Note: the PDK is modified. The flow below ran on ASAP7 with modified .lib files, in which the cells' delays, pin capacitances and power were randomly rescaled. The results are therefore not those of the original ASAP7. The other PDK files (.lef, .gds, wire RC) are unchanged.

===== src/rtl/multicycle_control_unit.sv =====
// Main control FSM of the multi-cycle CPU: sequences IF/ID/EXE/MEM/WB and drives datapath controls.
// Optional overflow trap on add/sub write-back is enabled by defining OVERFLOW_TRAP_EN.
module multicycle_control_unit #(
    parameter int OP_W = 6,
    parameter int ST_W = 3
) (
    input  logic            CLK,
    input  logic            Reset,
    input  logic [OP_W-1:0] opcode,
    input  logic            zero,
    input  logic            sign,
    input  logic            overFlow,
    output logic [ST_W-1:0] state,
    output logic            PCWre,
    output logic            IRWre,
    output logic            InsMemRW,
    output logic            RegWre,
    output logic [1:0]      RegDst,
    output logic            WrRegDSrc,
    output logic            DBDataSrc,
    output logic            mRD,
    output logic            mWR,
    output logic            ALUSrcA,
    output logic            ALUSrcB,
    output logic [2:0]      AluOp,
    output logic            ExtSel,
    output logic [1:0]      PCSrc,
    output logic            exc
);

    localparam logic [ST_W-1:0] S_IF    = 3'b000;
    localparam logic [ST_W-1:0] S_ID    = 3'b001;
    localparam logic [ST_W-1:0] S_EXE_L = 3'b010;
    localparam logic [ST_W-1:0] S_MEM   = 3'b011;
    localparam logic [ST_W-1:0] S_WB_L  = 3'b100;
    localparam logic [ST_W-1:0] S_EXE_B = 3'b101;
    localparam logic [ST_W-1:0] S_EXE_A = 3'b110;
    localparam logic [ST_W-1:0] S_WB_A  = 3'b111;

    localparam logic [OP_W-1:0] OP_ADD   = 6'b000000;
    localparam logic [OP_W-1:0] OP_SUB   = 6'b000001;
    localparam logic [OP_W-1:0] OP_ADDIU = 6'b000010;
    localparam logic [OP_W-1:0] OP_AND   = 6'b010000;
    localparam logic [OP_W-1:0] OP_ANDI  = 6'b010001;
    localparam logic [OP_W-1:0] OP_ORI   = 6'b010010;
    localparam logic [OP_W-1:0] OP_SLL   = 6'b011000;
    localparam logic [OP_W-1:0] OP_SLT   = 6'b100110;
    localparam logic [OP_W-1:0] OP_SLTI  = 6'b100111;
    localparam logic [OP_W-1:0] OP_SW    = 6'b110000;
    localparam logic [OP_W-1:0] OP_LW    = 6'b110001;
    localparam logic [OP_W-1:0] OP_BEQ   = 6'b110100;
    localparam logic [OP_W-1:0] OP_BNE   = 6'b110101;
    localparam logic [OP_W-1:0] OP_BLTZ  = 6'b110110;
    localparam logic [OP_W-1:0] OP_J     = 6'b111000;
    localparam logic [OP_W-1:0] OP_JR    = 6'b111001;
    localparam logic [OP_W-1:0] OP_JAL   = 6'b111010;
    localparam logic [OP_W-1:0] OP_HALT  = 6'b111111;

    logic [ST_W-1:0] state_q, state_d;
    logic            alu_known, alu_rtype, alu_src_a, alu_src_b, alu_ext;
    logic [2:0]      alu_op;
    logic            br_taken, trap;

    // NOTE: sequential state uses non-blocking assignment so every flop samples pre-edge values.
    always_ff @(posedge CLK) begin
        if (!Reset) state_q <= S_IF;
        else        state_q <= state_d;
    end

    assign state = state_q;

    // ALU-class decode; held stable for the whole EXE_A/WB_A pair since opcode comes from IR.
    always_comb begin
        alu_known = 1'b1;
        alu_rtype = 1'b0;
        alu_op    = 3'd0;
        alu_src_a = 1'b0;
        alu_src_b = 1'b0;
        alu_ext   = 1'b1;
        case (opcode)
            OP_ADD:   alu_rtype = 1'b1;
            OP_SUB:   begin alu_rtype = 1'b1; alu_op = 3'd1; end
            OP_ADDIU: alu_src_b = 1'b1;
            OP_AND:   begin alu_rtype = 1'b1; alu_op = 3'd6; end
            OP_ANDI:  begin alu_op = 3'd6; alu_src_b = 1'b1; alu_ext = 1'b0; end
            OP_ORI:   begin alu_op = 3'd5; alu_src_b = 1'b1; alu_ext = 1'b0; end
            OP_SLL:   begin alu_rtype = 1'b1; alu_op = 3'd4; alu_src_a = 1'b1; end
            OP_SLT:   begin alu_rtype = 1'b1; alu_op = 3'd3; end
            OP_SLTI:  begin alu_op = 3'd3; alu_src_b = 1'b1; end
            default:  alu_known = 1'b0;
        endcase
    end

    assign br_taken = ((opcode == OP_BEQ)  &&  zero) ||
                      ((opcode == OP_BNE)  && !zero) ||
                      ((opcode == OP_BLTZ) &&  sign);

`ifdef OVERFLOW_TRAP_EN
    assign trap = (state_q == S_WB_A) && ((opcode == OP_ADD) || (opcode == OP_SUB)) && overFlow;
`else
    logic unused_overflow;
    assign unused_overflow = overFlow;
    assign trap            = 1'b0;
`endif

    always_comb begin
        state_d = S_IF;
        case (state_q)
            S_IF:    state_d = S_ID;
            S_ID: begin
                case (opcode)
                    OP_J, OP_JAL, OP_JR:     state_d = S_IF;
                    OP_BEQ, OP_BNE, OP_BLTZ: state_d = S_EXE_B;
                    OP_LW, OP_SW:            state_d = S_EXE_L;
                    OP_HALT:                 state_d = S_ID;
                    default:                 state_d = alu_known ? S_EXE_A : S_IF;
                endcase
            end
            S_EXE_L: state_d = S_MEM;
            S_MEM:   state_d = (opcode == OP_LW) ? S_WB_L : S_IF;
            S_EXE_A: state_d = S_WB_A;
            default: state_d = S_IF;
        endcase
    end

    // NOTE: every output gets a default first so no path through the case infers a latch.
    always_comb begin
        PCWre     = 1'b0;
        IRWre     = 1'b0;
        InsMemRW  = 1'b0;
        RegWre    = 1'b0;
        RegDst    = 2'b00;
        WrRegDSrc = 1'b0;
        DBDataSrc = 1'b0;
        mRD       = 1'b0;
        mWR       = 1'b0;
        ALUSrcA   = 1'b0;
        ALUSrcB   = 1'b0;
        AluOp     = 3'd0;
        ExtSel    = 1'b0;
        PCSrc     = 2'b00;
        exc       = trap;
        case (state_q)
            S_IF: begin
                IRWre    = 1'b1;
                InsMemRW = 1'b1;
            end
            S_ID: begin
                case (opcode)
                    OP_J:  begin PCWre = 1'b1; PCSrc = 2'b11; end
                    OP_JR: begin PCWre = 1'b1; PCSrc = 2'b10; end
                    OP_JAL: begin
                        PCWre  = 1'b1;
                        PCSrc  = 2'b11;
                        RegWre = 1'b1;
                        RegDst = 2'b10;
                    end
                    OP_BEQ, OP_BNE, OP_BLTZ, OP_LW, OP_SW, OP_HALT: ;
                    default: PCWre = !alu_known;
                endcase
            end
            S_EXE_L, S_MEM, S_WB_L: begin
                ALUSrcB = 1'b1;
                ExtSel  = 1'b1;
                if (state_q == S_MEM) begin
                    mWR   = (opcode == OP_SW);
                    PCWre = (opcode == OP_SW);
                    mRD   = (opcode == OP_LW);
                end
                if (state_q == S_WB_L) begin
                    RegWre    = 1'b1;
                    DBDataSrc = 1'b1;
                    WrRegDSrc = 1'b1;
                    PCWre     = 1'b1;
                end
            end
            S_EXE_B: begin
                AluOp  = 3'd1;
                ExtSel = 1'b1;
                PCWre  = 1'b1;
                PCSrc  = br_taken ? 2'b01 : 2'b00;
            end
            S_EXE_A, S_WB_A: begin
                AluOp   = alu_op;
                ALUSrcA = alu_src_a;
                ALUSrcB = alu_src_b;
                ExtSel  = alu_ext;
                if (state_q == S_WB_A) begin
                    RegWre    = !trap;
                    PCWre     = 1'b1;
                    WrRegDSrc = 1'b1;
                    RegDst    = alu_rtype ? 2'b01 : 2'b00;
                end
            end
            default: ;
        endcase
    end

endmodule


===== config.mk =====
export PLATFORM = asap7
export DESIGN_NAME = multicycle_control_unit
export DESIGN_NICKNAME = d
export VERILOG_FILES = /design/src/rtl/multicycle_control_unit.sv
export SDC_FILE = /design/constraint.sdc
export NUM_CORES = 1
export LEC_CHECK = 0
export BC_NLDM_LIB_FILES = /design/modified/asap7sc7p5t_AO_RVT_FF_nldm_211120.lib /design/modified/asap7sc7p5t_INVBUF_RVT_FF_nldm_220122.lib /design/modified/asap7sc7p5t_OA_RVT_FF_nldm_211120.lib /design/modified/asap7sc7p5t_SIMPLE_RVT_FF_nldm_211120.lib /design/modified/asap7sc7p5t_SEQ_RVT_FF_nldm_220123.lib
export BUFFER_PORTS_ARGS = -buffer_cell BUFx2_ASAP7_75t_R
export CAP_MARGIN = 0
export CELL_PAD_IN_SITES_DETAIL_PLACEMENT = 1
export CELL_PAD_IN_SITES_GLOBAL_PLACEMENT = 1
export CORE_MARGIN = 3
export CORE_UTILIZATION = 37
export CORNER = BC
export DETAILED_ROUTE_END_ITERATION = 10
export HOLD_SLACK_MARGIN = 12.0
export PLACE_DENSITY = 0.83
export SLEW_MARGIN = 25
export SYNTH_ARGS = -nofsm -noshare
export SYNTH_HDL_FRONTEND = slang
export SYNTH_SLANG_ARGS = --single-unit

===== constraint.sdc =====
# times in ps, capacitances in fF
create_clock -name CLK -period 377 [get_ports CLK]
set_clock_uncertainty 5 [all_clocks]
set_input_delay 18.85 -clock CLK [delete_from_list [all_inputs] [get_ports CLK]]
set_output_delay 18.85 -clock CLK [all_outputs]
set_load 2 [all_outputs]

===== asap7_excerpts/config.mk =====
# Excerpt of asap7/config.mk
# A value set with ?= is a default, which the design's own settings replace.
export DONT_USE_CELLS          = *x1p*_ASAP7* *xp*_ASAP7*
export DONT_USE_CELLS          += SDF* ICG*
export IO_PLACER_H             ?= M4
export IO_PLACER_V             ?= M5
export MIN_ROUTING_LAYER       ?= M2
export MIN_CLK_ROUTING_LAYER   ?= M4
export MAX_ROUTING_LAYER       ?= M7

===== asap7_excerpts/tech.lef =====
# Excerpt of asap7/lef/asap7_tech_1x_201209.lef
LAYER M1
  TYPE ROUTING ;
  DIRECTION VERTICAL ;
  PITCH 0.036 ;
  WIDTH 0.018 ;
END M1
LAYER M2
  TYPE ROUTING ;
  DIRECTION HORIZONTAL ;
  WIDTH 0.018 ;
  PITCH 0.045 0.036 ;
END M2
LAYER M3
  TYPE ROUTING ;
  DIRECTION VERTICAL ;
  PITCH 0.036 ;
  WIDTH 0.018 ;
END M3
LAYER M4
  TYPE ROUTING ;
  DIRECTION HORIZONTAL ;
  PITCH 0.048 ;
  WIDTH 0.024 ;
END M4
LAYER M5
  TYPE ROUTING ;
  DIRECTION VERTICAL ;
  PITCH 0.048 ;
  WIDTH 0.024 ;
END M5
LAYER M6
  TYPE ROUTING ;
  DIRECTION HORIZONTAL ;
  PITCH 0.064 ;
  WIDTH 0.032 ;
END M6
LAYER M7
  TYPE ROUTING ;
  DIRECTION VERTICAL ;
  PITCH 0.064 ;
  WIDTH 0.032 ;
  TYPE ROUTING ;
  DIRECTION VERTICAL ;
END M7
# Excerpt of asap7/lef/asap7sc7p5t_28_R_1x_220121a.lef
SITE asap7sc7p5t
  CLASS CORE ;
  SIZE 0.054 BY 0.270 ;
END asap7sc7p5t

===== asap7_excerpts/setRC.tcl =====
# Excerpt of asap7/setRC.tcl
# kohm/um and fF/um, for estimates until the routed wires are extracted.
set_layer_rc -layer M2 -resistance 4.62311E-02 -capacitance 1.84542E-01
set_layer_rc -layer M3 -resistance 3.63251E-02 -capacitance 1.53955E-01
set_layer_rc -layer M4 -resistance 2.03083E-02 -capacitance 1.89434E-01
set_layer_rc -layer M5 -resistance 1.93005E-02 -capacitance 1.71593E-01
set_layer_rc -layer M6 -resistance 1.18619E-02 -capacitance 1.76146E-01
set_layer_rc -layer M7 -resistance 1.25311E-02 -capacitance 1.47030E-01
set_wire_rc -signal -resistance 3.23151E-02 -capacitance 1.73323E-01
set_wire_rc -clock -resistance 5.13971E-02 -capacitance 1.44549E-01

===== asap7_excerpts/modified/cells.lib =====
/* modified .lib: these are not the original PDK's values */
/* An excerpt, not the whole library; the values are the modified ones that the flow read. It holds,
   for a selection of cell families, the type with the most instances after synthesis of the first
   run. It also covers part of the worst setup path after layout of the first run. Some of that
   path's arcs have their delay table, with only the index points near the path's slews and loads.
   Further tables are examples, with their first few index points only. Units and nominal
   conditions, the same in each file, are given once. Other cells, attributes and tables are
   omitted. */
/* /design/modified/asap7sc7p5t_AO_RVT_FF_nldm_211120.lib (modified) */
library (asap7sc7p5t_AO_RVT_FF_nldm_211120) {
  delay_model : table_lookup;
  capacitive_load_unit (1,ff);
  leakage_power_unit : "1pW";
  time_unit : "1ps";
  voltage_unit : "1V";
  nom_voltage : 0.77;
  lu_table_template (delay_template_7x7_x1) {
    variable_1 : input_net_transition;
    variable_2 : total_output_net_capacitance;
  }
  power_lut_template (power_template_7x7_x1) {
    variable_1 : input_transition_time;
    variable_2 : total_output_net_capacitance;
  }
  cell (AO21x1_ASAP7_75t_R) {
    area : 0.08748;
    leakage_power () {
      value : 48.3889;
    }
    pin (Y) {
      direction : output;
      function : "(A1 * A2) + (B)";
      timing () {
        related_pin : "A1";
        timing_sense : positive_unate;
        timing_type : combinational;
        cell_rise (delay_template_7x7_x1) {
          index_1 ("5, 10");
          index_2 ("0.72, 1.44");
          values ( \
            "14.1513, 16.7619", \
            "15.159, 17.7738" \
          );
        }
      }
      internal_power () {
        related_pin : "B";
        when : "(!A1 * !A2)";
        rise_power (power_template_7x7_x1) {
          index_1 ("5, 10");
          index_2 ("0.72, 1.44");
          values ( \
            "0.100896, 0.105643", \
            "0.0960514, 0.0999572" \
          );
        }
      }
    }
    pin (A1) {
      direction : input;
      capacitance : 0.545607;
    }
    pin (A2) {
      direction : input;
      capacitance : 0.558072;
    }
    pin (B) {
      direction : input;
      capacitance : 0.558327;
    }
  }
}
/* /design/modified/asap7sc7p5t_INVBUF_RVT_FF_nldm_220122.lib (modified) */
library (asap7sc7p5t_INVBUF_RVT_FF_nldm_211120) {
  lu_table_template (delay_template_7x7_x1) {
    variable_1 : input_net_transition;
    variable_2 : total_output_net_capacitance;
  }
  cell (BUFx2_ASAP7_75t_R) {
    area : 0.0729;
    leakage_power () {
      value : 53.9267;
    }
    pin (Y) {
      direction : output;
      function : "A";
      timing () {
        related_pin : "A";
        timing_sense : positive_unate;
        timing_type : combinational;
        cell_rise (delay_template_7x7_x1) {
          index_1 ("20, 40");
          index_2 ("1.44, 2.88");
          values ( \
            "24.8062, 28.1303", \
            "30.1857, 33.6168" \
          );
        }
      }
    }
    pin (A) {
      direction : input;
      capacitance : 0.478945;
    }
  }
  cell (INVx1_ASAP7_75t_R) {
    area : 0.04374;
    leakage_power () {
      value : 13.3726;
    }
    pin (Y) {
      direction : output;
      function : "!A";
      timing () {
        related_pin : "A";
        timing_sense : negative_unate;
        timing_type : combinational;
        cell_fall (delay_template_7x7_x1) {
          index_1 ("80, 160");
          index_2 ("1.44, 2.88");
          values ( \
            "30.9017, 44.9193", \
            "38.5312, 57.3396" \
          );
        }
      }
    }
    pin (A) {
      direction : input;
      capacitance : 0.868319;
    }
  }
}
/* /design/modified/asap7sc7p5t_OA_RVT_FF_nldm_211120.lib (modified) */
library (asap7sc7p5t_OA_RVT_FF_nldm_211120) {
  lu_table_template (delay_template_7x7_x1) {
    variable_1 : input_net_transition;
    variable_2 : total_output_net_capacitance;
  }
  cell (OA21x2_ASAP7_75t_R) {
    area : 0.10206;
    leakage_power () {
      value : 43.8054;
    }
    pin (Y) {
      direction : output;
      function : "(A1 * B) + (A2 * B)";
    }
    pin (A1) {
      direction : input;
      capacitance : 0.735845;
    }
    pin (A2) {
      direction : input;
      capacitance : 0.771703;
    }
    pin (B) {
      direction : input;
      capacitance : 0.757222;
    }
  }
  cell (OAI21x1_ASAP7_75t_R) {
    area : 0.11664;
    pin (Y) {
      direction : output;
      function : "(!A1 * !A2) + (!B)";
      timing () {
        related_pin : "A2";
        timing_sense : negative_unate;
        timing_type : combinational;
        cell_rise (delay_template_7x7_x1) {
          index_1 ("10, 20, 40");
          index_2 ("0.72, 1.44, 2.88");
          values ( \
            "14.6909, 17.8715, 24.0674", \
            "17.7392, 21.3723, 28.0707", \
            "22.1602, 26.5968, 34.3577" \
          );
        }
      }
    }
    pin (A1) {
      direction : input;
      capacitance : 1.47466;
    }
    pin (A2) {
      direction : input;
      capacitance : 1.28391;
    }
    pin (B) {
      direction : input;
      capacitance : 1.64088;
    }
  }
}
/* /design/modified/asap7sc7p5t_SIMPLE_RVT_FF_nldm_211120.lib (modified) */
library (asap7sc7p5t_SIMPLE_RVT_FF_nldm_250407) {
  lu_table_template (delay_template_7x7) {
    variable_1 : input_net_transition;
    variable_2 : total_output_net_capacitance;
  }
  power_lut_template (power_template_7x7) {
    variable_1 : input_transition_time;
    variable_2 : total_output_net_capacitance;
  }
  cell (AND3x1_ASAP7_75t_R) {
    area : 0.08748;
    cell_leakage_power : 30.9515;
    leakage_power () {
      value : 30.9515;
    }
    pin (Y) {
      direction : output;
      function : "(A * B * C)";
      timing () {
        related_pin : "A";
        timing_sense : positive_unate;
        timing_type : combinational;
        cell_rise (delay_template_7x7) {
          index_1 ("5, 10");
          index_2 ("0.72, 1.44");
          values ( \
            "28.8619, 33.5527", \
            "31.1629, 35.8276" \
          );
        }
      }
    }
    pin (A) {
      direction : input;
      capacitance : 0.810119;
    }
    pin (B) {
      direction : input;
      capacitance : 0.759434;
    }
    pin (C) {
      direction : input;
      capacitance : 0.800317;
    }
  }
  cell (NAND2x1_ASAP7_75t_R) {
    area : 0.08748;
    cell_leakage_power : 55.4973;
    leakage_power () {
      value : 55.4973;
    }
    pin (Y) {
      direction : output;
      function : "(!A) + (!B)";
      timing () {
        related_pin : "A";
        timing_sense : negative_unate;
        timing_type : combinational;
        cell_rise (delay_template_7x7) {
          index_1 ("5, 10, 20");
          index_2 ("0.72, 1.44");
          values ( \
            "8.91818, 11.2208", \
            "10.8031, 13.1194", \
            "14.1384, 16.8945" \
          );
        }
      }
    }
    pin (A) {
      direction : input;
      capacitance : 1.28399;
    }
    pin (B) {
      direction : input;
      capacitance : 1.28585;
    }
  }
  cell (NOR2x1_ASAP7_75t_R) {
    area : 0.08748;
    cell_leakage_power : 30.7348;
    leakage_power () {
      value : 30.7348;
    }
    pin (Y) {
      direction : output;
      function : "(!A * !B)";
      timing () {
        related_pin : "A";
        timing_sense : negative_unate;
        timing_type : combinational;
        cell_rise (delay_template_7x7) {
          index_1 ("5, 10");
          index_2 ("0.72, 1.44");
          values ( \
            "9.06105, 11.5838", \
            "10.6886, 13.2919" \
          );
        }
      }
    }
    pin (A) {
      direction : input;
      capacitance : 0.904235;
    }
    pin (B) {
      direction : input;
      capacitance : 0.916478;
    }
  }
  cell (OR3x1_ASAP7_75t_R) {
    area : 0.08748;
    cell_leakage_power : 27.6665;
    leakage_power () {
      value : 27.6665;
    }
    pin (Y) {
      direction : output;
      function : "(A) + (B) + (C)";
      timing () {
        related_pin : "B";
        timing_sense : positive_unate;
        timing_type : combinational;
        cell_fall (delay_template_7x7) {
          index_1 ("10, 20");
          index_2 ("0.72, 1.44, 2.88");
          values ( \
            "24.938, 28.0841, 33.3154", \
            "27.644, 30.7875, 36.03" \
          );
        }
      }
      internal_power () {
        related_pin : "C";
        rise_power (power_template_7x7) {
          index_1 ("5, 10, 20");
          index_2 ("0.72, 1.44, 2.88");
          values ( \
            "0.324064, 0.334669, 0.343373", \
            "0.315996, 0.324429, 0.334417", \
            "0.308429, 0.315969, 0.325264" \
          );
        }
      }
    }
    pin (A) {
      direction : input;
      capacitance : 0.712528;
    }
    pin (B) {
      direction : input;
      capacitance : 0.668374;
    }
    pin (C) {
      direction : input;
      capacitance : 0.704432;
    }
  }
  cell (TIELOx1_ASAP7_75t_R) {
    area : 0.04374;
    cell_leakage_power : 1.00285;
    leakage_power () {
      value : 1.00285;
    }
    pin (L) {
      direction : output;
      function : "0";
    }
  }
  cell (XNOR2x2_ASAP7_75t_R) {
    area : 0.16038;
    cell_leakage_power : 89.5317;
    leakage_power () {
      value : 89.5317;
    }
    pin (Y) {
      direction : output;
      function : "(A * B) + (!A * !B)";
      timing () {
        related_pin : "A";
        timing_sense : non_unate;
        timing_type : combinational;
        cell_rise (delay_template_7x7) {
          index_1 ("5, 10");
          index_2 ("1.44, 2.88");
          values ( \
            "39.3971, 43.7051", \
            "41.5923, 45.9106" \
          );
        }
      }
    }
    pin (A) {
      direction : input;
      capacitance : 0.974016;
    }
    pin (B) {
      direction : input;
      capacitance : 0.912906;
    }
  }
}
/* /design/modified/asap7sc7p5t_SEQ_RVT_FF_nldm_220123.lib (modified) */
library (asap7sc7p5t_SEQ_RVT_FF_nldm_220123) {
  lu_table_template (delay_template_7x7) {
    variable_1 : input_net_transition;
    variable_2 : total_output_net_capacitance;
  }
  power_lut_template (passive_power_template_7x1) {
    variable_1 : input_transition_time;
  }
  cell (DFFHQNx1_ASAP7_75t_R) {
    area : 0.2916;
    leakage_power () {
      value : 64.8001;
    }
    pin (QN) {
      direction : output;
      function : "IQN";
      timing () {
        related_pin : "CLK";
        timing_sense : non_unate;
        timing_type : rising_edge;
        cell_rise (delay_template_7x7) {
          index_1 ("10, 20");
          index_2 ("11.52, 23.04, 46.08");
          values ( \
            "114.148, 164.3, 263.774", \
            "118.381, 168.548, 268.038" \
          );
        }
      }
    }
    pin (CLK) {
      direction : input;
      capacitance : 0.438488;
      internal_power () {
        when : "(!D * !QN)";
        fall_power (passive_power_template_7x1) {
          index_1 ("5, 10, 20");
          values ( \
            "0.437963, 0.434428, 0.431281" \
          );
        }
      }
    }
    pin (D) {
      direction : input;
      capacitance : 0.521934;
    }
    ff (IQN,IQNN) {
      clocked_on : "CLK";
      next_state : "!D";
    }
  }
}

Results with the modified .lib:
# --- Word level (Yosys, flattened, before mapping) ---
# Index checks and enable logic that the tools add are counted.
totals:
  reg_bits: 3
  word_cells: 83
  inputBits: 11
op_classes:
  mux: 35
  eq_ne: 24
  reduce_logical: 23
op_table:
  columns: ["operator", "n"]
  rows:
  - ["== test 6 bit (second input constant)", 11]
  - ["case mux 3 bit (5 select lines)", 2]
  - ["== test 6 x 5 -> 1 bit (second input constant)", 4]
  - ["2-to-1 mux 1 bit", 19]
  - ["== test 3 bit (second input constant)", 4]
  - ["case mux 2 bit (2 select lines)", 3]
  - ["case mux 3 bit (4 select lines)", 1]
  - ["OR reduction 2 bit", 6]
  - ["OR reduction 3 bit", 3]
  - ["OR reduction 9 bit", 1]
  - ["case mux 1 bit (2 select lines)", 4]
  - ["OR reduction 4 bit", 2]
  - ["== test 3 x 2 -> 1 bit (second input constant)", 2]
  - ["== test 6 x 1 -> 1 bit (second input constant)", 1]
  - ["== test 6 x 2 -> 1 bit (second input constant)", 1]
  - ["zero test 6 bit", 1]
  - ["2-to-1 mux 3 bit", 2]
  - ["case mux 3 bit (2 select lines)", 1]
  - ["OR reduction 6 bit", 1]
  - ["OR reduction 5 bit", 1]
  - ["case mux 1 bit (4 select lines)", 1]
  - ["== test 3 x 1 -> 1 bit (second input constant)", 1]
  - ["logical AND 1 bit", 3]
  - ["zero test 3 bit", 1]
  - ["other kinds (4)", 6]

# --- Depth between registers and ports, before layout ---
# Gate-level depths: netlist of the first run.
depth:
  ltp_word: 6
  ltp_mapped: 6
  ltp_nobuf: 5

# --- Worst setup path after synthesis of the first run ---
# OpenSTA, ideal clock, no wires.
synth_path:
  kind: "register to output"
  startpoint: "register state_q[2] (netlist: state[2])"
  endpoint: "output port PCSrc[0]"
  required_time_ps: 353.2
  path_slack_ps: 117.8
  path_stages_with_launch: 5
  arrival_ps: 235.3
  path_cell_list: "DFFHQNx1 INVx2 AND3x1 AND5x1 AO21x1"
synth_via:
  elab_chain_cells: 2
  elab_cells_between_ends: 3
  classes_between: "2 x eq/ne; 1 x mux"
synth_rtl:
  columns: ["item", "line", "rtl"]
  rows:
  - ["start: declaration", "59", "logic [ST_W-1:0] state_q, state_d;"]
  - ["start signal: assignment", "67", "else state_q <= state_d;"]
  - ["== test 3 bit / == test 3 x 1 -> 1 bit (equally long branches)", "143", "case (state_q)"]
  - ["case mux 2 bit (2 select lines) (*)", "143", null]
  - ["end: declaration", "27", "output logic [1:0] PCSrc,"]
# Every way passes the cells marked *; elsewhere a longest branch is shown, timed or not.

# --- Worst setup path after layout of the first run ---
layout_path:
  startpoint: "register state_q[1] (netlist: state[1])"
  endpoint: "output port PCWre"
layout_via:
  elab_chain_cells: 4
  elab_cells_between_ends: 13
  classes_between: "7 x eq/ne; 4 x mux; 2 x reduce/logical"
layout_rtl:
  columns: ["item", "line", "rtl"]
  rows:
  - ["== test 3 x 2 -> 1 bit", "143, 165", null]
  - ["2-to-1 mux 1 bit", "165", "if (state_q == S_MEM) begin"]
  - ["2-to-1 mux 1 bit", "170", "if (state_q == S_WB_L) begin"]
  - ["case mux 1 bit (4 select lines) (*)", "143", null]
  - ["end: declaration", "14", "output logic PCWre,"]
# Marked as above.

# --- The excerpt's cells in the synthesized netlist of the first run ---
synth_cells_by_type:
  columns: ["lib_cell", "n", "total_area_um2"]
  rows:
  - ["INVx1", 12, 0.525]
  - ["AO21x1", 11, 0.962]
  - ["BUFx2", 10, 0.729]
  - ["OR3x1", 9, 0.787]
  - ["NAND2x1", 7, 0.612]
  - ["AND3x1", 6, 0.525]
  - ["OA21x2", 5, 0.510]
  - ["NOR2x1", 5, 0.437]
  - ["DFFHQNx1", 3, 0.875]
  - ["XNOR2x2", 2, 0.321]
  - ["OAI21x1", 1, 0.117]
  - ["TIELOx1", 1, 0.044]
  - ["other types (18)", 36, 3.951]
  - ["total", 108, 10.396]

# --- Cell delays on the worst setup path of the routed design of the first run ---
# Loads are pin plus wire capacitance. Wire resistance can move a delay away from a plain table lookup.
layout_path_start:
  kind: "register to output"
  launch_clk_at_ps: 36.9
layout_path_arcs:
  columns: ["lib_cell", "pins", "edge_in_out", "wire_delay_in_ps", "in_slew_ps", "fanout", "load_cap_fF", "arc_delay_ps"]
  rows:
  - ["DFFHQNx1", "CLK->QN", "rise->rise", 0.0, 10.4, 13, 11.79, 114.9]
  - ["INVx1", "A->Y", "rise->fall", 1.7, 129.9, 2, 1.49, 36.2]
  - ["OA21x2", "A2->Y", "fall->fall", 0.1, 53.0, 2, 1.42, 47.0]
  - ["OR3x1", "B->Y", "fall->fall", 0.1, 15.6, 1, 1.40, 29.4]
  - ["OAI21x1", "A2->Y", "fall->rise", 0.1, 14.8, 1, 0.61, 15.6]
  - ["BUFx2", "A->Y", "rise->rise", 0.1, 22.0, 1, 2.53, 27.7]
layout_capture:
  arrival_ps: 310.0
  required_time_ps: 353.1
  path_slack_ps: 43.1

Results with the modified .lib:
==> results by stage, run 1 <==
Floorplanning:
- The die is ~11 µm tall.
- The horizontal extent of the die is 11.3 µm.
- The floorplan step defined a die boundary enclosing 128 µm².
- The core box area is 25.5 µm².
- Once the floorplan was initialized, standard cells occupied 40.8% of the core.
- The number of top-level pins is 33.
- The number of placement rows is 18.

Drt:
- For this run, design rule violations remaining after detail routing come to 0.
- The via total after detailed routing is 1046.
- The average wire per standard cell is 1.98 µm.
- The remaining number of nets flagged by the antenna check after routing is 0.
- The number of DRC markers after the initial detailed-route iteration is 15.
- The length of the first detailed-routing pass in iterations is 2.
- In the routed layout, each cell is associated on average with a via count of 6.19.
- Summed over all layers, the routed wires come to 335 µm.

Power:
- The largest vdd supply drop is 0.00133 V.
- The net switching fraction of the power is 45.9%.
- Combinational cells account for 57.3% of the total power.
- The clock network fraction of total power is 27.5%.
- The total power per unit cell area is 4590 nW/µm².
- Sequential cells burn 15.2% of the power.
- The switching power is about 28 µW.
- The standby leakage power is 4.42 nW.
- Cell internal power was estimated by the tool at 32.8 µW.

Synthesis:
- In the synthesized netlist, the number of instances is roughly 110.
- The number of register bits inferred by synthesis is 3.
- After synthesis, the netlist uses 30 different library cells.
- The average size of a mapped cell is 0.0963 µm².
- For this run, the number of Yosys warnings is 1.
- The number of nets handed over by synthesis was ~120.
- In this run the cell area of the synthesized design comes to 10.4 µm².
- The share of synthesized area occupied by flip-flops and latches is about 8.4%.

Clock tree:
- The clock tree root buffer cell is BUFx2_ASAP7_75t_R.
- The clock sink count is 3.
- The clock passes through at most 2 buffers.
- The clock-pin transition on the worst setup and hold timing paths is 10 ps.
- Clock latency on the worst-skew pair, taken at its later pin, is 37 ps.
- The post-CTS setup-driven buffer insertion count is 0.
- Clock tree synthesis inserted a total of 3 buffers.
- The TritonCTS clock tree is done.
- In this run the number of H-tree levels came out at 1.

Place:
- The area after detailed placement is between 10 and 15 µm².
- The placer congestion estimate is 0.461.
- The cell total after placement is between 150 and 200.
- Input and output buffers added on the ports amount to 30.
- Detailed placement finished with a half-perimeter wire length of 286 µm.

Worst setup path:
- The largest driver fanout on the critical path is 13.
- The endpoint required time on the critical path is 353 ps.
- STA classifies the critical path startpoint as a register.
- The signal arrival time at the worst endpoint is 310 ps.
- The depth of the worst register-to-register path is 4.
- The critical path class is register to output port.
- The endpoint kind of the worst setup timing path is an output port.

STA:
- The final total negative setup slack is 0 ps.
- Setup repair after global routing left no endpoint under its margin.
- Subtracting the final worst setup slack from the clock period gives 334 ps.
- The number of endpoints with negative hold slack in the final report came to 0.
- Of the available clock period, the critical path in the final layout requires 88.6%.
- The number of max-slew violations in the final report was 0.
- The maximum operating frequency is about 3000 MHz.
- The final number of setup-violating endpoints is 0.
- In this run the tightest slew margin relative to its limit is 59.4%.
- The transition time of the tightest slew-check pin is around 130 ps.

Final layout:
- The finished cells cover 13.2 µm².
- The signed area change from the synthesized netlist to the final layout is 26.8%.
- The final standard cell utilization of the core is between 50% and 60%.
- The register with the most flip-flops in the layout has 3 of them.
- The repair_antennas step left the layout with diodes totalling 0.
- In the final layout, the share of cells above drive strength 1 is 42.1%.
- The net count of the finished layout is about 150.
- The finished layout holds about 170 standard cells, fillers aside.
- The final-layout fill cell count is 213.

GRT:
- Entering global routing, the biggest net connects 17 pins.
- The via count of the first global-routing pass is 981.
- Summed over all layers, the global routing overflow is 0.
- Global routing used roughly 3.1% of the available tracks across all layers.
- The wire length of the first global-routing pass is 507 µm.

Run:
- The number of max-cap violations is 0.

Worst hold path:
- The path class of the lowest-slack min-delay path is primary input to register.
- The hold-critical path depth is 3.

Status:
- The flow ran to the end, and the final reports show no timing, DRC or antenna violations.
power by group through the flow:
stage	registers (mW)	clock network, mW	logic, mW
3_3_place_gp	0.00934	0	0.0343
5_1_grt	0.00923	0.0170	0.0364
6_report	0.00917	0.0167	0.0347
4_1_cts	0.00916	0.0166	0.0351
2_1_floorplan	0.00887	0	0.0282
3_5_place_dp	0.00935	0	0.0348
cells in the final DEF (no fill, tap or decap):
master	Yosys	routed
OA211x2_ASAP7_75t_R	1	1
XNOR2x1_ASAP7_75t_R	1	1
AOI211x1_ASAP7_75t_R	1	1
INVx2_ASAP7_75t_R	2	2
TIELOx1_ASAP7_75t_R	1	1
OR2x2_ASAP7_75t_R	3	3
AND4x1_ASAP7_75t_R	4	4
AND3x1_ASAP7_75t_R	6	6
BUFx2_ASAP7_75t_R	10	35
NOR2x1_ASAP7_75t_R	5	5
XNOR2x2_ASAP7_75t_R	2	2
AND2x2_ASAP7_75t_R	4	4
AO32x1_ASAP7_75t_R	2	2
BUFx3_ASAP7_75t_R	1	3
OR3x1_ASAP7_75t_R	9	9
INVx1_ASAP7_75t_R	12	12
AND2x4_ASAP7_75t_R	1	1
OR4x1_ASAP7_75t_R	6	6
OA21x2_ASAP7_75t_R	5	5
AO221x1_ASAP7_75t_R	1	1
OAI21x1_ASAP7_75t_R	1	1
OR5x1_ASAP7_75t_R	4	4
NAND3x1_ASAP7_75t_R	1	1
AND5x1_ASAP7_75t_R	1	1
NAND2x1_ASAP7_75t_R	7	7
AO21x1_ASAP7_75t_R	11	11
AOI21x1_ASAP7_75t_R	1	1
DFFHQNx1_ASAP7_75t_R	3	3
what timing repair did:
action	CTS	global route
hold buffers	1	0
resized for setup	0	0
endpoints found under the hold margin	2	0
critical path, stage by stage, from the launching register on:
cell and delay [ps]:
DFFHQNx1_ASAP7_75t_R 115, INVx1_ASAP7_75t_R 36, OA21x2_ASAP7_75t_R 47, OR3x1_ASAP7_75t_R 29, OAI21x1_ASAP7_75t_R 16, BUFx2_ASAP7_75t_R 28
metal layers:
layer	global-route usage, %	vias up	wire length (µm)
M7	0	-	0
M6	0	0	0
M5	1.80	0	25
M4	1.44	17	37
M3	5.72	65	149
M2	6.25	540	124
M1	-	424	-
logic make-up after synthesis:
logic type	synth area share [%]
XOR/XNOR	4.77
AO/OA/AOI/OAI	22.9
AND/OR/NAND/NOR	47.0
other	0.421
flip-flops	8.42
buffers and inverters	16.5
metrics by stage:
step / hold slack [ps] / setup WS [ps] / total power, mW
after global routing: 18.4 / 33.1 / 0.0627
after global placement: 37.8 / 89.3 / 0.0437
after floorplan: 15.2 / 118 / 0.0371
final: 18.9 / 43.1 / 0.0605
after CTS: 18.6 / 44.1 / 0.0608
after detailed placement: 39.2 / 86.5 / 0.0441
cell type report:
| type | instances | area, µm² | area share [%] |
|---|---|---|---|
| Clock buffer | 4 | 0.292 | 2.21 |
| Inverter | 14 | 0.642 | 4.87 |
| Multi-Input combinational cell | 77 | 7.76 | 58.8 |
| Sequential cell | 3 | 0.875 | 6.64 |
| Tap cell | 36 | 1.05 | 7.96 |
| Tie cell | 1 | 0.0437 | 0.332 |
| Timing Repair Buffer | 34 | 2.52 | 19.1 |
synth_stat cells:
master | n | area [µm²]
INVx1_ASAP7_75t_R | 12 | 0.525
AO21x1_ASAP7_75t_R | 11 | 0.962
BUFx2_ASAP7_75t_R | 10 | 0.729
OR3x1_ASAP7_75t_R | 9 | 0.787
NAND2x1_ASAP7_75t_R | 7 | 0.612
AND3x1_ASAP7_75t_R | 6 | 0.525
OR4x1_ASAP7_75t_R | 6 | 0.612
NOR2x1_ASAP7_75t_R | 5 | 0.437
OA21x2_ASAP7_75t_R | 5 | 0.510
AND2x2_ASAP7_75t_R | 4 | 0.350
AND4x1_ASAP7_75t_R | 4 | 0.408
OR5x1_ASAP7_75t_R | 4 | 0.467
DFFHQNx1_ASAP7_75t_R | 3 | 0.875
OR2x2_ASAP7_75t_R | 3 | 0.262
AO32x1_ASAP7_75t_R | 2 | 0.233
INVx2_ASAP7_75t_R | 2 | 0.117
XNOR2x2_ASAP7_75t_R | 2 | 0.321
AND2x4_ASAP7_75t_R | 1 | 0.146
AND5x1_ASAP7_75t_R | 1 | 0.117
AO221x1_ASAP7_75t_R | 1 | 0.146
AOI211x1_ASAP7_75t_R | 1 | 0.175
AOI21x1_ASAP7_75t_R | 1 | 0.117
BUFx3_ASAP7_75t_R | 1 | 0.0875
BUFx4f_ASAP7_75t_R | 1 | 0.117
BUFx6f_ASAP7_75t_R | 1 | 0.146
NAND3x1_ASAP7_75t_R | 1 | 0.160
OA211x2_ASAP7_75t_R | 1 | 0.117
OAI21x1_ASAP7_75t_R | 1 | 0.117
TIELOx1_ASAP7_75t_R | 1 | 0.0437
XNOR2x1_ASAP7_75t_R | 1 | 0.175
worst paths after layout:
check / end / slack (ps) / from
setup / recovery: PCWre / 43 / state[1]
hold / removal: state[2] / 19 / Reset
setup reg to reg: state[2] / 127 / state[1]
hold reg to reg: state[1] / 90 / state[0]
Power figures use the tool's default switching activity.
==> run 2, diff against run 1 <==
BUFFER_PORTS_ARGS = -buffer_cell BUFx4_ASAP7_75t_R   (was -buffer_cell BUFx2_ASAP7_75t_R)
Results with the modified .lib:
==> run 2 against run 1 <==
  * Count of clock-buffer cells in the layout unchanged
  * Non-clock buffer count unchanged
  * Global-route usage is essentially flat
  * Critical path type unchanged
  * Sequential cell count stayed put
  * Setup slack lost 5.7 ps
  * Die area unchanged
  * Via count shrank 1.1%
  * Design area grew 6.6%
  * Register-to-register slack improved by 3 ps
  * Critical path depth did not move
  * Final cell count is the same
==> results by stage, run 2 (synthesized netlist as in run 1, its figures left out) <==
Place:
- The placer congestion estimate is 0.465 (was 0.461).
- The count of input and output buffers is 30 (unchanged).
- The post-detailed-placement half-perimeter wirelength came to 275 µm (was 286 µm).
- The pre-CTS setup slack is 80.0 ps (was 86.5 ps).
- The cell total after placement is 164 (unchanged).

STA:
- The minimum clock period after layout is 340 ps (was 334 ps).
- The transition time of the tightest slew-check pin came to 130 ps (about the same).
- The final total negative setup slack is 0 ps (unchanged).
- The maximum operating frequency was 2950 MHz (was 3000 MHz).
- The number of max-slew violations in the final report was 0 (unchanged).
- The smallest setup slack after layout is 37.5 ps (was 43.1 ps).
- The final number of setup-violating endpoints is 0 (unchanged).
- The worst hold slack after final layout was 22.4 ps (was 18.9 ps).
- Unrepaired setup endpoints after global routing: no (unchanged).
- The number of endpoints with negative hold slack in the final report is 0 (unchanged).
- The ratio of final minimum period to clock period came to 90.1% (was 88.6%).
- The headroom to the max-slew limit is 59.4% (about the same).

Worst setup path:
- The endpoint kind of the worst setup timing path is an output port (unchanged).
- The endpoint required time on the critical path is 353 ps (about the same).
- The signal arrival time at the worst endpoint is 316 ps (was 310 ps).
- The critical path class is register to output port (unchanged).
- The critical path startpoint category was a register (unchanged).
- The largest driver fanout on the critical path is 13 (unchanged).

Clock tree:
- The maximum level of the CTS H-tree is 1 (unchanged).
- The clock tree root buffer cell is BUFx2_ASAP7_75t_R (unchanged).
- The hold buffer count at CTS is 1 (unchanged).
- The post-CTS resize count is 0 (unchanged).
- The later-pin clock latency in the skew report was 36 ps (was 37 ps).
- The post-CTS setup-driven buffer insertion count was 0 (unchanged).
- The maximum root-to-sink buffer count is 2 (unchanged).
- The clock sink count is 3 (unchanged).
- The clock-pin transition on the worst setup and hold timing paths came to 10 ps (about the same).
- The number of buffers created by CTS is 3 (unchanged).
- The TritonCTS clock tree is done (unchanged).

Status:
- Run status: completed (unchanged).

Final layout:
- Commonest non-fill, non-tap cells in the layout: BUFx4_ASAP7_75t_R, INVx1_ASAP7_75t_R, AO21x1_ASAP7_75t_R (was BUFx2_ASAP7_75t_R, INVx1_ASAP7_75t_R, AO21x1_ASAP7_75t_R).
- The most frequent standard cell in the layout excluding fill and tap cells is BUFx4_ASAP7_75t_R (was BUFx2_ASAP7_75t_R).
- The number of flip-flops under the largest register name is 3 (unchanged).
- The footprint of the flip-flops and latches came to 0.875 µm² (unchanged).
- The signed area change from the synthesized netlist to the final layout came to 35.2% (was 26.8%).
- The total number of nets in the final design came to 145 (unchanged).
- The final standard cell utilization of the core is 55.2% (was 51.8%).
- The final cell count without fillers is 169 (unchanged).
- The final-layout fill cell count is 218 (was 213).
- The total area of multi-input combinational cells came to 7.76 µm² (unchanged).
- The share of post-route cells with drive strength above 1 is 42.1% (unchanged).
- The number of inserted diodes came to 0 (unchanged).

Power:
- The largest vdd supply drop is 0.00189 V (was 0.00133 V).
- The share of power burned in combinational logic is 59.5% (was 57.3%).
- The proportion of power drawn by flip-flops and latches is 14.6% (was 15.2%).
- The standby leakage power was 5.07 nW (was 4.42 nW).
- The net switching fraction of the power came to 43.0% (was 45.9%).
- The internal portion of total power is 35.9 µW (was 32.8 µW).
- The total power per unit cell area is 4480 nW/µm² (was 4590 nW/µm²).
- The switching power was 27.0 µW (was 27.8 µW).
- The clock network fraction of total power is 25.9% (was 27.5%).

Drt:
- The number of vias per cell is 6.12 (was 6.19).
- The count of unresolved DRC violations after routing came to 0 (unchanged).
- The number of DRC markers after the initial detailed-route iteration came to 18 (was 15).
- The length of the first detailed-routing pass in iterations came to 3 (was 2).
- The remaining number of nets flagged by the antenna check after routing is 0 (unchanged).
- The via total after detailed routing came to 1035 (was 1046).
- The average wire per standard cell was 1.92 µm (was 1.98 µm).
- The routed wire length came to 325 µm (was 335 µm).

Floorplanning:
- The number of placement rows is 18 (unchanged).
- The starting utilization of the core area is 40.8% (unchanged).
- The die extent in y came to 11.3 µm (unchanged).
- The number of top-level pins came to 33 (unchanged).
- The overall die area came to 128 µm² (unchanged).
- The horizontal extent of the die is 11.3 µm (unchanged).
- The core box area is 25.5 µm² (unchanged).

Worst hold path:
- The path class of the lowest-slack min-delay path was primary input to register (unchanged).

GRT:
- The via count of the first global-routing pass came to 1002 (was 981).
- The combined global-route utilization of all metal layers is 3.06% (was 3.10%).
- The largest net degree at the start of global routing is 17 (unchanged).
- The total global routing overflow is 0 (unchanged).
- The wire length of the first global-routing pass came to 498 µm (was 507 µm).

Run:
- The number of max-cap violations came to 0 (unchanged).
## run 2: area by class of cell
cell class	count	share of cell area (%)
multi-input cells	77	55.2
well taps	36	7.47
repair buffers	34	24.2
clock buffers	4	2.07
flip-flops and latches	3	6.22
inverters	14	4.56
tie cells	1	0.311
## run 2: critical path: stages (launching register included)
cell and delay [ps]:
DFFHQNx1_ASAP7_75t_R 114, INVx1_ASAP7_75t_R 37, OA21x2_ASAP7_75t_R 47, OR3x1_ASAP7_75t_R 30, OAI21x1_ASAP7_75t_R 16, BUFx4_ASAP7_75t_R 33
## run 2: power groups by stage
stage          sequential [mW]  clock [mW]  combinational (mW)
2_1_floorplan          0.00887           0              0.0282
3_3_place_gp           0.00934           0              0.0376
3_5_place_dp           0.00936           0              0.0378
4_1_cts                0.00918      0.0164              0.0381
5_1_grt                0.00925      0.0174              0.0395
6_report               0.00917      0.0163              0.0375
## run 2: per-stage QoR
stage / total power [mW] / area [µm²]
final: 0.0630 / 14.1
after global routing: 0.0661 / 14.1
after CTS: 0.0636 / 14.1
after detailed placement: 0.0472 / 13.7
after global placement: 0.0469 / 13.7
after floorplan: 0.0371 / 10.4
## run 2: final timing paths
path                            startpoint        to  slack, ps  depth (start not counted)
worst max register to register    state[1]  state[2]        130                          4
worst min-delay path                 Reset  state[2]         22                          3
worst min register to register    state[0]  state[1]         93                          2
worst max-delay path              state[1]     PCWre         37                          5
## run 2: per-layer routing
| metal | track usage (%) | wire, µm | vias up |
|---|---|---|---|
| M1 | - | - | 425 |
| M2 | 6.39 | 115 | 516 |
| M3 | 5.22 | 135 | 78 |
| M4 | 1.56 | 46 | 16 |
| M5 | 1.93 | 27 | 0 |
| M6 | 0 | 0 | 0 |
| M7 | 0 | 0 | - |
==> run 3, diff against run 2 <==
CORE_UTILIZATION = 35   (was 37)
PLACE_DENSITY = 0.79   (was 0.83)
clock period = 340 ps   (was 377 ps; I/O delays follow)
Results with the modified .lib:
==> run 3 against run 2 <==
  * Combinational power grew 13%
  * Clock power grew 10%
  * Hold slack lost 0.86 ps
  * Die area grew 2.7%
  * Register-to-register slack lost 26 ps
==> results by stage, run 3 (synthesized netlist as in run 1, its figures left out) <==
Status:
- Run status: completed (unchanged).

Final layout:
- Commonest non-fill, non-tap cells in the layout: BUFx4_ASAP7_75t_R, INVx1_ASAP7_75t_R, AO21x1_ASAP7_75t_R (unchanged).
- The total area of multi-input combinational cells is 7.76 µm² (unchanged).
- The most frequent standard cell in the layout excluding fill and tap cells is BUFx4_ASAP7_75t_R (unchanged).
- The share of post-route cells with drive strength above 1 is 42.5% (was 42.1%).
- The number of inserted diodes is 0 (unchanged).
- The footprint of the flip-flops and latches is 0.875 µm² (unchanged).
- The signed area change from the synthesized netlist to the final layout is 36.6% (was 35.2%).
- The total number of nets in the final design is 146 (was 145).
- The final cell area excluding filler cells is 14.2 µm² (was 14.1 µm²).
- The number of flip-flops under the largest register name is 3 (unchanged).
- The final-layout fill cell count is 218 (unchanged).
- The final standard cell utilization of the core is 51.3% (was 55.2%).

Floorplanning:
- The number of top-level pins is 33 (unchanged).
- The core box area came to 27.7 µm² (was 25.5 µm²).
- The number of placement rows is 19 (was 18).
- The starting utilization of the core area is 37.5% (was 40.8%).
- The die extent in y was 11.4 µm (was 11.3 µm).
- The overall die area is 131 µm² (was 128 µm²).
- The horizontal extent of the die is 11.4 µm (was 11.3 µm).

Drt:
- The routed wire length is 335 µm (was 325 µm).
- The average wire per standard cell is 1.95 µm (was 1.92 µm).
- The via total after detailed routing came to 1016 (was 1035).
- The count of unresolved DRC violations after routing is 0 (unchanged).
- The sum of M3 wire segment lengths after detailed routing is 150 µm (was 135 µm).
- The length of the first detailed-routing pass in iterations is 3 (unchanged).
- The routed length on M4 is 38 µm (was 46 µm).
- The number of vias per cell came to 5.91 (was 6.12).
- The remaining number of nets flagged by the antenna check after routing was 0 (unchanged).
- The number of DRC markers after the initial detailed-route iteration is 23 (was 18).
- The post-route M2 wirelength was 129 µm (was 115 µm).

Power:
- The share of power burned in combinational logic is 60.1% (was 59.5%).
- The switching power came to 30.2 µW (was 27.0 µW).
- The total power is 70.2 µW (was 63.0 µW).
- The clock network fraction of total power is 25.6% (was 25.9%).
- The largest vdd supply drop is 0.00182 V (was 0.00189 V).
- The total power per unit cell area is 4950 nW/µm² (was 4480 nW/µm²).
- The net switching fraction of the power is 43.0% (about the same).
- The internal portion of total power came to 40.0 µW (was 35.9 µW).
- The proportion of power drawn by flip-flops and latches was 14.2% (was 14.6%).
- The standby leakage power was 5.16 nW (was 5.07 nW).

Worst setup path:
- The launching point of the worst reg2reg path was state[1] (unchanged).
- The endpoint kind of the worst setup timing path is an output port (unchanged).
- The end of the worst register-to-register path is state[2] (unchanged).
- The signal arrival time at the worst endpoint is 302 ps (was 316 ps).
- The depth of the worst register-to-register path is 4 (unchanged).
- The worst setup path endpoint is PCWre (unchanged).
- The largest driver fanout on the critical path was 10 (was 13).
- The critical path startpoint category is a register (unchanged).
- The minimum setup slack among reg-to-reg paths is 103 ps (was 130 ps).
- The critical path class is register to output port (unchanged).
- The endpoint required time on the critical path is 318 ps (was 353 ps).
- The source of the critical timing path is state[1] (unchanged).

Place:
- The pre-CTS setup slack is 59.3 ps (was 80.0 ps).
- The area after detailed placement is 13.8 µm² (was 13.7 µm²).
- The placer congestion estimate was 0.475 (was 0.465).
- The count of input and output buffers is 30 (unchanged).
- The post-detailed-placement half-perimeter wirelength is 287 µm (was 275 µm).

STA:
- Based on the critical path, the design can be clocked at up to 3090 MHz.
- The number of endpoints with negative hold slack in the final report is 0 (unchanged).
- The final number of setup-violating endpoints was 0 (unchanged).
- Unrepaired setup endpoints after global routing: no (unchanged).
- The number of max-slew violations in the final report is 0 (unchanged).
- The ratio of final minimum period to clock period is a little over nine tenths.
- The minimum clock period after layout is 324 ps.
- The smallest setup slack after layout is 16.5 ps (was 37.5 ps).
- The headroom to the max-slew limit is 65.8% (was 59.4%).
- The transition time of the tightest slew-check pin is 110 ps (was 130 ps).
- The final total negative setup slack is 0 ps (unchanged).

GRT:
- The combined global-route utilization of all metal layers was 2.99% (was 3.06%).
- The total global routing overflow is 0 (unchanged).
- The wire length of the first global-routing pass is 523 µm (was 498 µm).
- The via count of the first global-routing pass came to 1010 (was 1002).
- The largest net degree at the start of global routing is 17 (unchanged).

Clock tree:
- The maximum level of the CTS H-tree is 1 (unchanged).
- The maximum root-to-sink buffer count is 2 (unchanged).
- The clock-pin transition on the worst setup and hold timing paths was 10 ps (about the same).
- The TritonCTS clock tree is done (unchanged).
- The clock tree root buffer cell is BUFx2_ASAP7_75t_R (unchanged).
- The later-pin clock latency in the skew report is 36 ps (about the same).
- The post-CTS resize count was 0 (unchanged).
- The clock sink count was 3 (unchanged).
- The number of buffers created by CTS is 3 (unchanged).

Worst hold path:
- The path class of the lowest-slack min-delay path is primary input to register (unchanged).

Run:
- The number of max-cap violations was 0 (unchanged).
[run 3: how the worst min path moves through the flow]
stage                from       end  slack, ps  depth (start not counted)
global placement    Reset  state[2]         42                          2
CTS                 Reset  state[2]         21                          3
detailed placement  Reset  state[2]         43                          2
finish              Reset  state[2]         22                          3
floorplan           Reset  state[2]         13                          1
global route        Reset  state[2]         21                          3
[run 3: area by class of cell]
| type | count | share of cell area (%) |
|---|---|---|
| multi-input cells | 77 | 54.6 |
| well taps | 38 | 7.80 |
| clock buffers | 4 | 2.05 |
| repair buffers | 35 | 24.5 |
| tie cells | 1 | 0.308 |
| inverters | 14 | 4.52 |
| flip-flops and latches | 3 | 6.16 |
[run 3: timing repair]
item                                    in CTS  in global routing
endpoints found under the hold margin        2                  0
endpoints found under the setup margin       0                  0
hold buffers                                 1                  0
setup buffers                                0                  0
[run 3: per-stage QoR]
stage	hold slack (ps)	instances
finish	21.5	172
global route	21.4	172
CTS	20.9	172
detailed placement	42.8	167
global placement	41.9	167
floorplan	13.4	108
[run 3: critical path: stages (launching register included)]
cell                  delay [ps]
DFFHQNx1_ASAP7_75t_R         105
INVx1_ASAP7_75t_R             35
OA21x2_ASAP7_75t_R            46
OR3x1_ASAP7_75t_R             29
OAI21x1_ASAP7_75t_R           16
BUFx4_ASAP7_75t_R             33
[run 3: power groups by stage]
stage / Sequential [mW] / Clock (mW) / Combinational, mW
detailed placement: 0.0102 / 0 / 0.0425
finish: 0.0100 / 0.0180 / 0.0422
global placement: 0.0102 / 0 / 0.0420
CTS: 0.00999 / 0.0180 / 0.0429
global route: 0.0101 / 0.0190 / 0.0445
floorplan: 0.00984 / 0 / 0.0313
[run 3: routing by layer]
metal,GRT usage (%),part of all wire (%)
M2,6.31,39
M3,5.44,45
M4,1.58,11
M5,1.26,5.1
M6,0,0
M7,0,0
